File: src/rtl/word_entry_unit_pkg.sv
// Shared constants and types for the nibble word entry unit and its button debouncer.
package word_entry_unit_pkg;

  typedef enum logic [1:0] {
    UP        = 2'd0,
    DOWN_WAIT = 2'd1,
    DOWN      = 2'd2,
    UP_WAIT   = 2'd3
  } dbState_t;

  localparam int NIBBLE_W         = 4;
  localparam int NIBBLES_PER_WORD = 8;
  localparam int WORD_W           = NIBBLE_W * NIBBLES_PER_WORD;
  localparam int COUNT_W          = 4;

  // Append one nibble at the least significant end; the oldest nibble falls off the top.
  function automatic logic [WORD_W-1:0] shiftIn(input logic [WORD_W-NIBBLE_W-1:0] low,
                                                input logic [NIBBLE_W-1:0] nib);
    return {low, nib};
  endfunction

endpackage

File: src/rtl/word_entry_unit_if.sv
// Switch/button inputs and word outputs of the entry unit, grouped as one bus.
interface word_entry_unit_if;
  import word_entry_unit_pkg::*;

  logic [NIBBLE_W-1:0] sw_in;
  logic                enter_btn;
  logic                cancel;
  logic [WORD_W-1:0]   partial_out;
  logic [WORD_W-1:0]   word_out;
  logic [COUNT_W-1:0]  nibble_count;
  logic                word_valid;

  modport master (
    output sw_in, enter_btn, cancel,
    input  partial_out, word_out, nibble_count, word_valid
  );

  modport slave (
    input  sw_in, enter_btn, cancel,
    output partial_out, word_out, nibble_count, word_valid
  );

endinterface

File: src/rtl/word_entry_unit_btn_debounce.sv
// Push-button debouncer: 2-flop synchronizer, four-state qualification FSM, one-cycle press strobe.
module btn_debounce
  import word_entry_unit_pkg::*;
#(
  parameter int DB_CYCLES = 250000
) (
  input  logic clk,
  input  logic reset,
  input  logic btnRaw,
  output logic press
);

  localparam int CNT_W = $clog2(DB_CYCLES) + 1;
  localparam logic [CNT_W-1:0] CNT_LAST = CNT_W'(DB_CYCLES - 1);

  logic           btnMetaReg;
  logic           btnSyncReg;
  dbState_t       stateReg;
  dbState_t       stateNext;
  logic [CNT_W-1:0] cntReg;
  logic [CNT_W-1:0] cntNext;

  always_ff @(posedge clk) begin
    if (reset) begin
      btnMetaReg <= 1'b0;
      btnSyncReg <= 1'b0;
      stateReg   <= UP;
      cntReg     <= '0;
    end else begin
      btnMetaReg <= btnRaw;
      btnSyncReg <= btnMetaReg;
      stateReg   <= stateNext;
      cntReg     <= cntNext;
    end
  end

  // The counter stops at CNT_LAST because every path leaves the wait state there.
  always_comb begin
    stateNext = stateReg;
    cntNext   = cntReg;
    press     = 1'b0;
    case (stateReg)
      UP: begin
        if (btnSyncReg) begin
          stateNext = DOWN_WAIT;
          cntNext   = '0;
        end
      end
      DOWN_WAIT: begin
        if (!btnSyncReg) begin
          stateNext = UP;
        end else if (cntReg == CNT_LAST) begin
          stateNext = DOWN;
          press     = 1'b1;
        end else begin
          cntNext = cntReg + 1'b1;
        end
      end
      DOWN: begin
        if (!btnSyncReg) begin
          stateNext = UP_WAIT;
          cntNext   = '0;
        end
      end
      UP_WAIT: begin
        if (btnSyncReg) begin
          stateNext = DOWN;
        end else if (cntReg == CNT_LAST) begin
          stateNext = UP;
        end else begin
          cntNext = cntReg + 1'b1;
        end
      end
      default: begin
        stateNext = UP;
        cntNext   = '0;
      end
    endcase
  end

endmodule

File: src/rtl/word_entry_unit.sv
// Assembles eight debounced nibble entries into a 32-bit word; cancel discards the partial word.
module word_entry_unit
  import word_entry_unit_pkg::*;
#(
  parameter int DB_CYCLES = 250000
) (
  input logic              clk,
  input logic              reset,
  word_entry_unit_if.slave bus
);

  localparam logic [COUNT_W-1:0] LAST_NIBBLE = COUNT_W'(NIBBLES_PER_WORD - 1);

  logic [NIBBLE_W-1:0] swMetaReg;
  logic [NIBBLE_W-1:0] swSyncReg;
  logic                cancelMetaReg;
  logic                cancelSyncReg;
  logic                press;

  logic [WORD_W-1:0]   partialReg;
  logic [WORD_W-1:0]   partialNext;
  logic [WORD_W-1:0]   wordReg;
  logic [WORD_W-1:0]   wordNext;
  logic [COUNT_W-1:0]  countReg;
  logic [COUNT_W-1:0]  countNext;
  logic                validReg;
  logic                validNext;

  btn_debounce #(
    .DB_CYCLES(DB_CYCLES)
  ) uEnterDebounce (
    .clk   (clk),
    .reset (reset),
    .btnRaw(bus.enter_btn),
    .press (press)
  );

  always_ff @(posedge clk) begin
    if (reset) begin
      swMetaReg     <= '0;
      swSyncReg     <= '0;
      cancelMetaReg <= 1'b0;
      cancelSyncReg <= 1'b0;
      partialReg    <= '0;
      wordReg       <= '0;
      countReg      <= '0;
      validReg      <= 1'b0;
    end else begin
      swMetaReg     <= bus.sw_in;
      swSyncReg     <= swMetaReg;
      cancelMetaReg <= bus.cancel;
      cancelSyncReg <= cancelMetaReg;
      partialReg    <= partialNext;
      wordReg       <= wordNext;
      countReg      <= countNext;
      validReg      <= validNext;
    end
  end

  // Cancel has priority: a coincident press is dropped and no word completes.
  always_comb begin
    partialNext = partialReg;
    wordNext    = wordReg;
    countNext   = countReg;
    validNext   = 1'b0;
    if (cancelSyncReg) begin
      partialNext = '0;
      countNext   = '0;
    end else if (press) begin
      if (countReg == LAST_NIBBLE) begin
        wordNext    = shiftIn(partialReg[WORD_W-NIBBLE_W-1:0], swSyncReg);
        validNext   = 1'b1;
        partialNext = '0;
        countNext   = '0;
      end else begin
        partialNext = shiftIn(partialReg[WORD_W-NIBBLE_W-1:0], swSyncReg);
        countNext   = countReg + 1'b1;
      end
    end
  end

  assign bus.partial_out  = partialReg;
  assign bus.word_out     = wordReg;
  assign bus.nibble_count = countReg;
  assign bus.word_valid   = validReg;

endmodule

File: src/flat_wrapper.sv
// flat-port wrapper written by rule: the top's interface ports become plain ports
module word_entry_unit_flat import word_entry_unit_pkg::*;
#(
  parameter int DB_CYCLES = 250000
)
  (clk, reset, bus_sw_in, bus_enter_btn, bus_cancel, bus_partial_out, bus_word_out, bus_nibble_count, bus_word_valid);
  word_entry_unit_if bus_i ();
  input logic clk;
  input logic reset;
  input wire logic [$bits(bus_i.sw_in)-1:0] bus_sw_in;
  input wire logic [$bits(bus_i.enter_btn)-1:0] bus_enter_btn;
  input wire logic [$bits(bus_i.cancel)-1:0] bus_cancel;
  output wire logic [$bits(bus_i.partial_out)-1:0] bus_partial_out;
  output wire logic [$bits(bus_i.word_out)-1:0] bus_word_out;
  output wire logic [$bits(bus_i.nibble_count)-1:0] bus_nibble_count;
  output wire logic [$bits(bus_i.word_valid)-1:0] bus_word_valid;
  assign bus_i.sw_in = bus_sw_in;
  assign bus_i.enter_btn = bus_enter_btn;
  assign bus_i.cancel = bus_cancel;
  assign bus_partial_out = bus_i.partial_out;
  assign bus_word_out = bus_i.word_out;
  assign bus_nibble_count = bus_i.nibble_count;
  assign bus_word_valid = bus_i.word_valid;
  word_entry_unit #(.DB_CYCLES(DB_CYCLES)) u_core (.clk(clk), .reset(reset), .bus(bus_i));
endmodule
File: config.mk
export PLATFORM = ihp-sg13g2
export DESIGN_NAME = word_entry_unit_flat
export DESIGN_NICKNAME = d
export VERILOG_FILES = /design/src/rtl/word_entry_unit_pkg.sv /design/src/rtl/word_entry_unit_if.sv /design/src/rtl/word_entry_unit_btn_debounce.sv /design/src/rtl/word_entry_unit.sv /design/src/flat_wrapper.sv
export SDC_FILE = /design/constraint.sdc
export NUM_CORES = 1
export LEC_CHECK = 0
export BUFFER_PORTS_ARGS = -buffer_cell sg13g2_buf_2
export CAP_MARGIN = 25
export CORE_MARGIN = 35
export CORE_UTILIZATION = 60
export CTS_CLUSTER_DIAMETER = 60
export DETAILED_ROUTE_END_ITERATION = 10
export PLACE_DENSITY_LB_ADDON = 0.08
export SLEW_MARGIN = 20
export SYNTH_ARGS = -nofsm -noshare
export SYNTH_HDL_FRONTEND = slang
export SYNTH_SLANG_ARGS = --single-unit
File: constraint.sdc
create_clock -name clk -period 2.3 [get_ports clk]
set_input_delay 0.345 -clock clk [delete_from_list [all_inputs] [get_ports clk]]
set_output_delay 0.345 -clock clk [all_outputs]
set_load 0.02 [all_outputs]
File: ihp-sg13g2_excerpts/config.mk
# Excerpt of ihp-sg13g2/config.mk
# The design's config.mk overrides what is set with ?=.
export DONT_USE_CELLS += \
sg13g2_lgcp_1 \
sg13g2_sighold \
sg13g2_slgcp_1 \
sg13g2_dfrbp_2
export CORE_MARGIN ?= 17.5
export PLACE_DENSITY ?= 0.65
export MIN_ROUTING_LAYER    ?= Metal2
export MAX_ROUTING_LAYER    ?= Metal5
File: ihp-sg13g2_excerpts/tech.lef
# Excerpt of ihp-sg13g2/lef/sg13g2_tech.lef
LAYER Metal1
  TYPE ROUTING ;
  DIRECTION HORIZONTAL ;
  PITCH 0.42 ;
  WIDTH 0.16 ;
END Metal1
LAYER Metal2
  TYPE ROUTING ;
  DIRECTION VERTICAL ;
  PITCH 0.48 ;
  WIDTH 0.20 ;
END Metal2
LAYER Metal3
  TYPE ROUTING ;
  DIRECTION HORIZONTAL ;
  PITCH 0.42 ;
  WIDTH 0.20 ;
END Metal3
LAYER Metal4
  TYPE ROUTING ;
  DIRECTION VERTICAL ;
  PITCH 0.48 ;
  WIDTH 0.20 ;
END Metal4
LAYER Metal5
  TYPE ROUTING ;
  DIRECTION HORIZONTAL ;
  PITCH 0.42 ;
  WIDTH 0.20 ;
END Metal5
# Excerpt of ihp-sg13g2/lef/sg13g2_stdcell.lef
SITE CoreSite
  CLASS CORE ;
  SIZE 0.48 BY 3.78 ;
END CoreSite
File: ihp-sg13g2_excerpts/setRC.tcl
# Excerpt of ihp-sg13g2/setRC.tcl
# kohm/um and pF/um, for estimates until the routed wires are extracted.
set_layer_rc -layer Metal2 -resistance 2.53519E-03 -capacitance 1.69121E-04
set_layer_rc -layer Metal3 -resistance 1.54329E-03 -capacitance 1.82832E-04
set_layer_rc -layer Metal4 -resistance 6.31424E-04 -capacitance 1.66454E-04
set_layer_rc -layer Metal5 -resistance 6.84051E-04 -capacitance 8.57431E-05
set_wire_rc -signal -resistance 2.07259E-03 -capacitance 1.73072E-04
set_wire_rc -clock -resistance 2.48603E-03 -capacitance 1.44812E-04
File: ihp-sg13g2_excerpts/cells.lib
/* Parts of the Liberty data used for synthesis and timing (excerpt, values as in the source). It
   holds, for a selection of cell families, the type with the most total area after synthesis. Some
   cells of the worst setup path after layout are included. Some of that path's arcs have their
   delay table, with only the index points near the path's slews and loads. The other tables are
   samples, cut to their first index points. Other cells, attributes and tables are omitted. */
/* ihp-sg13g2/lib/sg13g2_stdcell_typ_1p20V_25C.lib */
library (sg13g2_stdcell_typ_1p20V_25C) {
  delay_model : table_lookup;
  capacitive_load_unit (1,pf);
  leakage_power_unit : "1pW";
  time_unit : "1ns";
  voltage_unit : "1V";
  input_threshold_pct_fall : 50;
  input_threshold_pct_rise : 50;
  nom_temperature : 25;
  nom_voltage : 1.2;
  output_threshold_pct_fall : 50;
  output_threshold_pct_rise : 50;
  slew_lower_threshold_pct_fall : 20;
  slew_lower_threshold_pct_rise : 20;
  slew_upper_threshold_pct_fall : 80;
  slew_upper_threshold_pct_rise : 80;
  operating_conditions (sg13g2_stdcell_typ_1p20V_25C) {
    process : 1;
    temperature : 25;
    voltage : 1.2;
  }
  power_lut_template (POWER_7x7ds1) {
    variable_1 : input_transition_time;
    variable_2 : total_output_net_capacitance;
  }
  lu_table_template (TIMING_DELAY_7x7ds1) {
    variable_1 : input_net_transition;
    variable_2 : total_output_net_capacitance;
  }
  power_lut_template (passive_POWER_7x1ds1) {
    variable_1 : input_transition_time;
  }
  cell (sg13g2_a21oi_1) {
    area : 9.072;
    cell_leakage_power : 114.477;
    pin (Y) {
      direction : "output";
      function : "!((A1*A2)+B1)";
      timing () {
        related_pin : "A2";
        timing_sense : negative_unate;
        timing_type : combinational;
        cell_rise (TIMING_DELAY_7x7ds1) {
          index_1 ("0.0186, 0.0966, 0.174");
          index_2 ("0.001, 0.0234, 0.039");
          values ( \
            "0.0549455, 0.186451, 0.276798", \
            "0.0831245, 0.219637, 0.310125", \
            "0.100136, 0.247476, 0.338835" \
          );
        }
      }
    }
    pin (A1) {
      direction : "input";
      capacitance : 0.00301392;
    }
    pin (A2) {
      direction : "input";
      capacitance : 0.00304949;
    }
    pin (B1) {
      direction : "input";
      capacitance : 0.00287829;
    }
  }
  cell (sg13g2_buf_1) {
    area : 7.2576;
    pin (X) {
      direction : "output";
      function : "A";
      timing () {
        related_pin : "A";
        timing_sense : positive_unate;
        timing_type : combinational;
        cell_rise (TIMING_DELAY_7x7ds1) {
          index_1 ("0.0186, 0.0966, 0.174");
          index_2 ("0.001, 0.0234, 0.039, 0.0648");
          values ( \
            "0.0497009, 0.115315, 0.158891, 0.230819", \
            "0.0829743, 0.149228, 0.192875, 0.26469", \
            "0.103788, 0.170779, 0.214343, 0.286279" \
          );
        }
      }
    }
    pin (A) {
      direction : "input";
      capacitance : 0.00226339;
    }
  }
  cell (sg13g2_dfrbpq_1) {
    area : 48.9888;
    cell_leakage_power : 510.516;
    pin (Q) {
      direction : "output";
      function : "IQ";
      timing () {
        related_pin : "CLK";
        timing_sense : non_unate;
        timing_type : rising_edge;
        cell_rise (TIMING_DELAY_7x7ds1) {
          index_1 ("0.0186, 0.0966");
          index_2 ("0.001, 0.0234");
          values ( \
            "0.156312, 0.221556", \
            "0.193883, 0.259702" \
          );
        }
      }
    }
    pin (CLK) {
      direction : "input";
      capacitance : 0.00276968;
      internal_power () {
        rise_power (passive_POWER_7x1ds1) {
          index_1 ("0.0186, 0.0966");
          values ( \
            "0.0110468, 0.0106605" \
          );
        }
      }
    }
    pin (D) {
      direction : "input";
      capacitance : 0.00141962;
    }
    pin (RESET_B) {
      direction : "input";
      capacitance : 0.00508666;
    }
    ff (IQ,IQN) {
      clear : "RESET_B'";
      clocked_on : "CLK";
      next_state : "D";
    }
  }
  cell (sg13g2_nand2_1) {
    area : 7.2576;
    cell_leakage_power : 81.2456;
    pin (Y) {
      direction : "output";
      function : "!(A*B)";
      internal_power () {
        related_pin : "B";
        rise_power (POWER_7x7ds1) {
          index_1 ("0.0186, 0.0966");
          index_2 ("0.001, 0.0234");
          values ( \
            "0.00191815, 0.00206323", \
            "0.00176814, 0.00192937" \
          );
        }
      }
    }
    pin (A) {
      direction : "input";
      capacitance : 0.00288593;
    }
    pin (B) {
      direction : "input";
      capacitance : 0.00297812;
    }
  }
  cell (sg13g2_nand4_1) {
    area : 10.8864;
    pin (Y) {
      direction : "output";
      function : "!(A*B*C*D)";
      timing () {
        related_pin : "B";
        timing_sense : negative_unate;
        timing_type : combinational;
        cell_fall (TIMING_DELAY_7x7ds1) {
          index_1 ("0.0186, 0.0966");
          index_2 ("0.0234, 0.039, 0.0648");
          values ( \
            "0.249198, 0.371532, 0.573904", \
            "0.281225, 0.404159, 0.607289" \
          );
        }
      }
    }
    pin (A) {
      direction : "input";
      capacitance : 0.00287103;
    }
    pin (B) {
      direction : "input";
      capacitance : 0.00301034;
    }
    pin (C) {
      direction : "input";
      capacitance : 0.00302907;
    }
    pin (D) {
      direction : "input";
      capacitance : 0.00299934;
    }
  }
  cell (sg13g2_nor4_2) {
    area : 21.7728;
    pin (Y) {
      direction : "output";
      function : "!(A+B+C+D)";
      timing () {
        related_pin : "C";
        timing_sense : negative_unate;
        timing_type : combinational;
        cell_rise (TIMING_DELAY_7x7ds1) {
          index_1 ("0.3294, 0.6408");
          index_2 ("0.001, 0.0468");
          values ( \
            "0.153907, 0.466131", \
            "0.184139, 0.555214" \
          );
        }
      }
    }
    pin (A) {
      direction : "input";
      capacitance : 0.00575888;
    }
    pin (B) {
      direction : "input";
      capacitance : 0.00571716;
    }
    pin (C) {
      direction : "input";
      capacitance : 0.00567206;
    }
    pin (D) {
      direction : "input";
      capacitance : 0.00553397;
    }
  }
}
# --- Use of the excerpt's cells after synthesis ---
synth_cell_usage:
  columns: ["cell_type", "n", "area_um2"]
  rows:
  - ["dfrbpq_1", 102, 4996.9]
  - ["nand2_1", 103, 747.5]
  - ["a21oi_1", 74, 671.3]
  - ["buf_1", 24, 174.2]
  - ["nand4_1", 14, 152.4]
  - ["nor4_2", 2, 43.5]
  - ["other types (24)", 171, 1711.0]
  - ["total", 490, 8496.8]

# --- Worst setup path after layout, arc by arc ---
# Loads are pin plus wire capacitance. Wire resistance can move a delay away from a plain table lookup.
layout_path_start:
  path_kind: "register -> register"
  launch_clock_arrival_ns: 0.3336
layout_path_arcs:
  columns: ["cell_type", "arc", "edges", "input_wire_delay_ns", "input_transition_ns", "load_pF", "cell_delay_ns", "t_out_ns"]
  rows:
  - ["dfrbpq_1", "CLK to Q", "rise to rise", 0.0000, 0.0369, 0.0210, 0.2235, 0.5571]
  - ["nand4_1", "B to Y", "rise to fall", 0.0002, 0.0926, 0.0387, 0.3994, 0.9567]
  - ["nor4_2", "C to Y", "fall to rise", 0.0009, 0.4398, 0.0159, 0.2732, 1.2308]
  - ["and4_1", "D to X", "rise to rise", 0.0002, 0.2292, 0.0389, 0.3295, 1.5604]
  - ["buf_2", "A to X", "rise to rise", 0.0008, 0.1748, 0.0323, 0.1674, 1.7287]
  - ["buf_1", "A to X", "rise to rise", 0.0002, 0.0780, 0.0330, 0.1679, 1.8968]
  - ["nand3_1", "B to Y", "rise to fall", 0.0001, 0.1400, 0.0046, 0.1137, 2.0106]
  - ["a21oi_1", "A2 to Y", "fall to rise", 0.0000, 0.0765, 0.0037, 0.0921, 2.1027]
layout_capture:
  t_arrival_ns: 2.1027
  required_time_ns: 2.5099
  setup_slack_ns: 0.4071

==> run summary <==
The logs give 8500 µm² for the combined area of all synthesized cells and 8.28 mV for the worst vdd rail ir drop. The residual DRC count is 0, and the count of H-tree levels built during CTS is 4. In this run the tool buffered the top-level ports with 76 buffer cells. The critical register-to-register path startpoint is u_core.uEnterDebounce.cntReg[1]. The clock transition at the register clock pins on the worst setup and hold paths after CTS was 40 ps; the buffers plus inverters on the worst setup path was 2.

Setup repair after global routing left no endpoint under its margin. The Metal3 usage is 0.0940. The tool flagged a number of max-cap violations equal to 0.

In this run the most critical hold path is launched from bus_sw_in[1]. The number of DRC violations after detailed-routing iteration 0 was 258. The flow ran to the end, but the final reports show violations.

Global-route usage over all layers: 0.0642. The area inside the core boundary is 13400 µm². In this run the core area contains 30 standard-cell rows. Among cell families on the critical path, the largest total delay comes from simple AND/OR/NAND/NOR gates.

The detail route stage leaves a number of antenna-violating nets equal to 0. The worst path in the final design needs a cycle of 1890 ps, including I/O delays and setup. The via-per-instance ratio came out at 5.65. For the number of hold-slack violations in the final timing report, the log shows 0.

The path class of the tightest hold or removal check is in -> reg. After routing the design area is 10300 µm². The run gives 3944 as the total via count after detailed routing. The fraction of layout cells with a size suffix above 1 was 0.139. The worst setup path is captured at a flip-flop. For the pin with the worst max-slew slack, the measured transition is 440 ps.

The worst register-to-register path has a setup slack of 410 ps. Largest area contributor in the synthesized netlist: dfrbpq_1. The library cell used as clock root buffer is buf_4.

The delay contributed by the slowest stage of the critical path came out at 400 ps. For the wire length after detailed routing, the log shows 17300 µm. The tools report the final-report setup violation count as 0. The sequential-to-total area share from yosys stat was 0.588; the number of pins with negative max-slew slack in the final report was 0. The final design utilization was 0.767; the average size of a mapped cell was 17.3 µm². The largest clock skew in the final design is 4.22 ps, and the largest buffer count on any clock path is 2.

After synthesis, the cell types taking the most area are dfrbpq_1 59%, nand2_1 8.8%, a21oi_1 7.9%. Entering global routing, the biggest net connects 17 pins. The tools report the normalized max-slew margin as 0.825. Summed over all cells, the static leakage comes to 249 nW. The Metal2 usage is 0.170. The Metal4 demand-to-capacity share in global routing was 0.

After global routing, the most crowded layer is Metal2. The sequential cell area came out at 5000 µm². TritonCTS built the clock tree. Hold repair after CTS inserted 0 buffers.

The first TritonRoute pass finished after 4 iterations. Along the worst path, the maximum fanout reaches 8. The run gives 0 ps as the final sum of negative setup slack.

The initial antenna violation count is 0. The final HPWL from detailed placement is 13900 µm. The tools report the number of diodes added for antenna fixing as 0. The signal on the critical path passes through nand4_1, nor4_2, and4_1, buf_2, buf_1, nand3_1, a21oi_1. In this run the count of I/O pins placed on the die edge is 77. The worst setup path is of the reg -> reg kind. The width of the die works out to 189 µm.

The run gives 9860 µm² as the area of placed instances. After filler insertion, the fill cell instance count of the layout stands at 575. The TritonCTS buffer count is 17. Initial core utilization: 0.632.

For hold timing, the worst endpoint is u_core.swMetaReg[1]. The flow inserted 0 tap cells. The first-pass GRT wire length is 26600 µm.

Instance count of the mapped netlist: 490. The cell with the largest stage delay on the worst path was nand4_1. The count of yosys warnings during synthesis came out at 1. The area share of the largest cell type after synthesis is 0.588. The number of nets in the layout was 698.

The required arrival time at the worst endpoint is 2510 ps, and the count of state elements after synthesis is 102. The clock sink count was 102; the later-pin clock latency in the skew report was 340 ps. The tools report the number of max-fanout violations in the final report as 1. Derived from the worst setup path, the maximum achievable clock frequency is 528 MHz. The part of the cycle the worst path needs came out at 0.823. Nature of the critical path startpoint: a flip-flop.

The multi-input combinational cells in the finished layout cover a total of 3110 µm². The power density over cell area was 333 nW/µm²; the residual overflow from global routing was 0. The die covers 35700 µm².

The worst setup path startpoint is u_core.uEnterDebounce.cntReg[1]. The congestion estimate from routability-driven global placement came to 0.534. The post-CTS setup-driven buffer insertion count was 0; the number of cells on the worst hold path was 2.

Data on the critical path arrives at its endpoint at 2100 ps. The via count of the first global-routing pass came out at 3852. In this run the critical register-to-register path is captured at u_core.bus.partial_out[14]. The area growth from synthesis to layout was 21.4%; the routed length per placed instance was 24.8 µm. The final reports fail on max-fanout violations.

The netlist uses 30 different library cells. The number of gates on the worst path with buffers counted came out at 7. Counting cells, the worst reg-to-reg path comes to 7. The die span in y was 189 µm. Gates resized during post-CTS repair numbered 0.
cell type report:
class	instances	share of cell area
sequential	102	0.485
multi-input combinational	344	0.301
timing repair buffer	116	0.0952
tie	102	0.0718
clock buffer	17	0.0380
clock inverter	10	0.00528
inverter	7	0.00370
cell usage in the layout, fill, tap and decap left out, drive strengths merged, types with 4 or more instances in the layout:
cell type | netlist | final
buf | 36 | 133
nand2 | 103 | 103
dfrbpq | 102 | 102
tiehi | 1 | 102
a21oi | 74 | 74
nand3 | 51 | 51
nor2 | 21 | 21
inv | 7 | 17
nor2b | 15 | 15
nand4 | 14 | 14
o21ai | 13 | 13
nor3 | 7 | 7
and2 | 6 | 6
nand2b | 5 | 5
and4 | 5 | 5
or3 | 5 | 5
nor4 | 5 | 5
mux2 | 4 | 4
xor2 | 4 | 4
cells by family (layout without fill, tap and decap cells):
kind of cell | after synthesis | after routing | share of synthesized area
compound gates | 88 | 88 | 0.0944
mux | 4 | 4 | 0.00854
other cells | 1 | 102 | 0.000854
flops | 102 | 102 | 0.588
buf+inv | 43 | 150 | 0.0453
xor+xnor | 7 | 7 | 0.0120
simple gates | 245 | 245 | 0.251
flip-flops by register name (all words and copies together), names as in the netlist:
register and flops:
u_core.uEnterDebounce.stateReg 2, u_core.bus.word_out 32, u_core.uEnterDebounce.btnMetaReg 1, u_core.swSyncReg 4
u_core.bus.partial_out 32, u_core.uEnterDebounce.btnSyncReg 1, u_core.swMetaReg 4, u_core.bus.nibble_count 4
u_core.bus.word_valid 1, u_core.uEnterDebounce.cntReg 19, u_core.cancelMetaReg 1, u_core.cancelSyncReg 1
per-stage QoR:
| step | worst slack, ps | total power, W | instances | hold WS, ps |
|---|---|---|---|---|
| after floorplan | 929 | 0.00248 | 591 | 246 |
| after CTS | 436 | 0.00346 | 698 | 143 |
| after global routing | 253 | 0.00352 | 698 | 122 |
| after global placement | 534 | 0.00249 | 671 | 248 |
| final | 407 | 0.00344 | 698 | 159 |
| after detailed placement | 446 | 0.00249 | 671 | 248 |
power breakdown:
| part | switching (W) | total, W | internal [W] |
|---|---|---|---|
| Combinational | 0.0000466 | 0.0000604 | 0.0000137 |
| Sequential | 0.00000325 | 0.00241 | 0.00241 |
| Clock | 0.000430 | 0.000968 | 0.000538 |
| Total | 0.000480 | 0.00344 | 0.00296 |
worst register-to-register path: stages, from the launching register on:
cell and delay [ps]:
dfrbpq_1 220, nand4_1 400, nor4_2 270, and4_1 330
buf_2 170, buf_1 170, nand3_1 110, a21oi_1 90
routing by layer:
metal	vias to the layer above	routed length (µm)
Metal1	2060	-
Metal2	1786	9470
Metal3	98	7110
Metal4	0	768
Metal5	-	0
Yosys cell counts:
cell,count
a21o_1,1
a21oi_1,74
and2_1,6
and3_1,1
and4_1,5
buf_1,24
buf_2,7
buf_4,1
buf_8,4
dfrbpq_1,102
inv_1,7
mux2_1,4
nand2_1,103
nand2b_1,5
nand3_1,51
nand3b_1,3
nand4_1,14
nor2_1,21
nor2b_1,15
nor3_1,6
nor3_2,1
nor4_1,3
nor4_2,2
o21ai_1,13
or2_1,2
or3_1,5
or4_1,2
tiehi,1
xnor2_1,3
xor2_1,4
worst max-delay path by stage:
stage                                       endpoint  slack (ps)
after floorplan           u_core.bus.nibble_count[2]         930
after global placement    u_core.bus.partial_out[19]         530
after detailed placement  u_core.bus.partial_out[14]         450
after CTS                 u_core.bus.partial_out[14]         440
after global routing      u_core.bus.partial_out[17]         250
final                     u_core.bus.partial_out[14]         410
(Power assumes the default switching activity.)
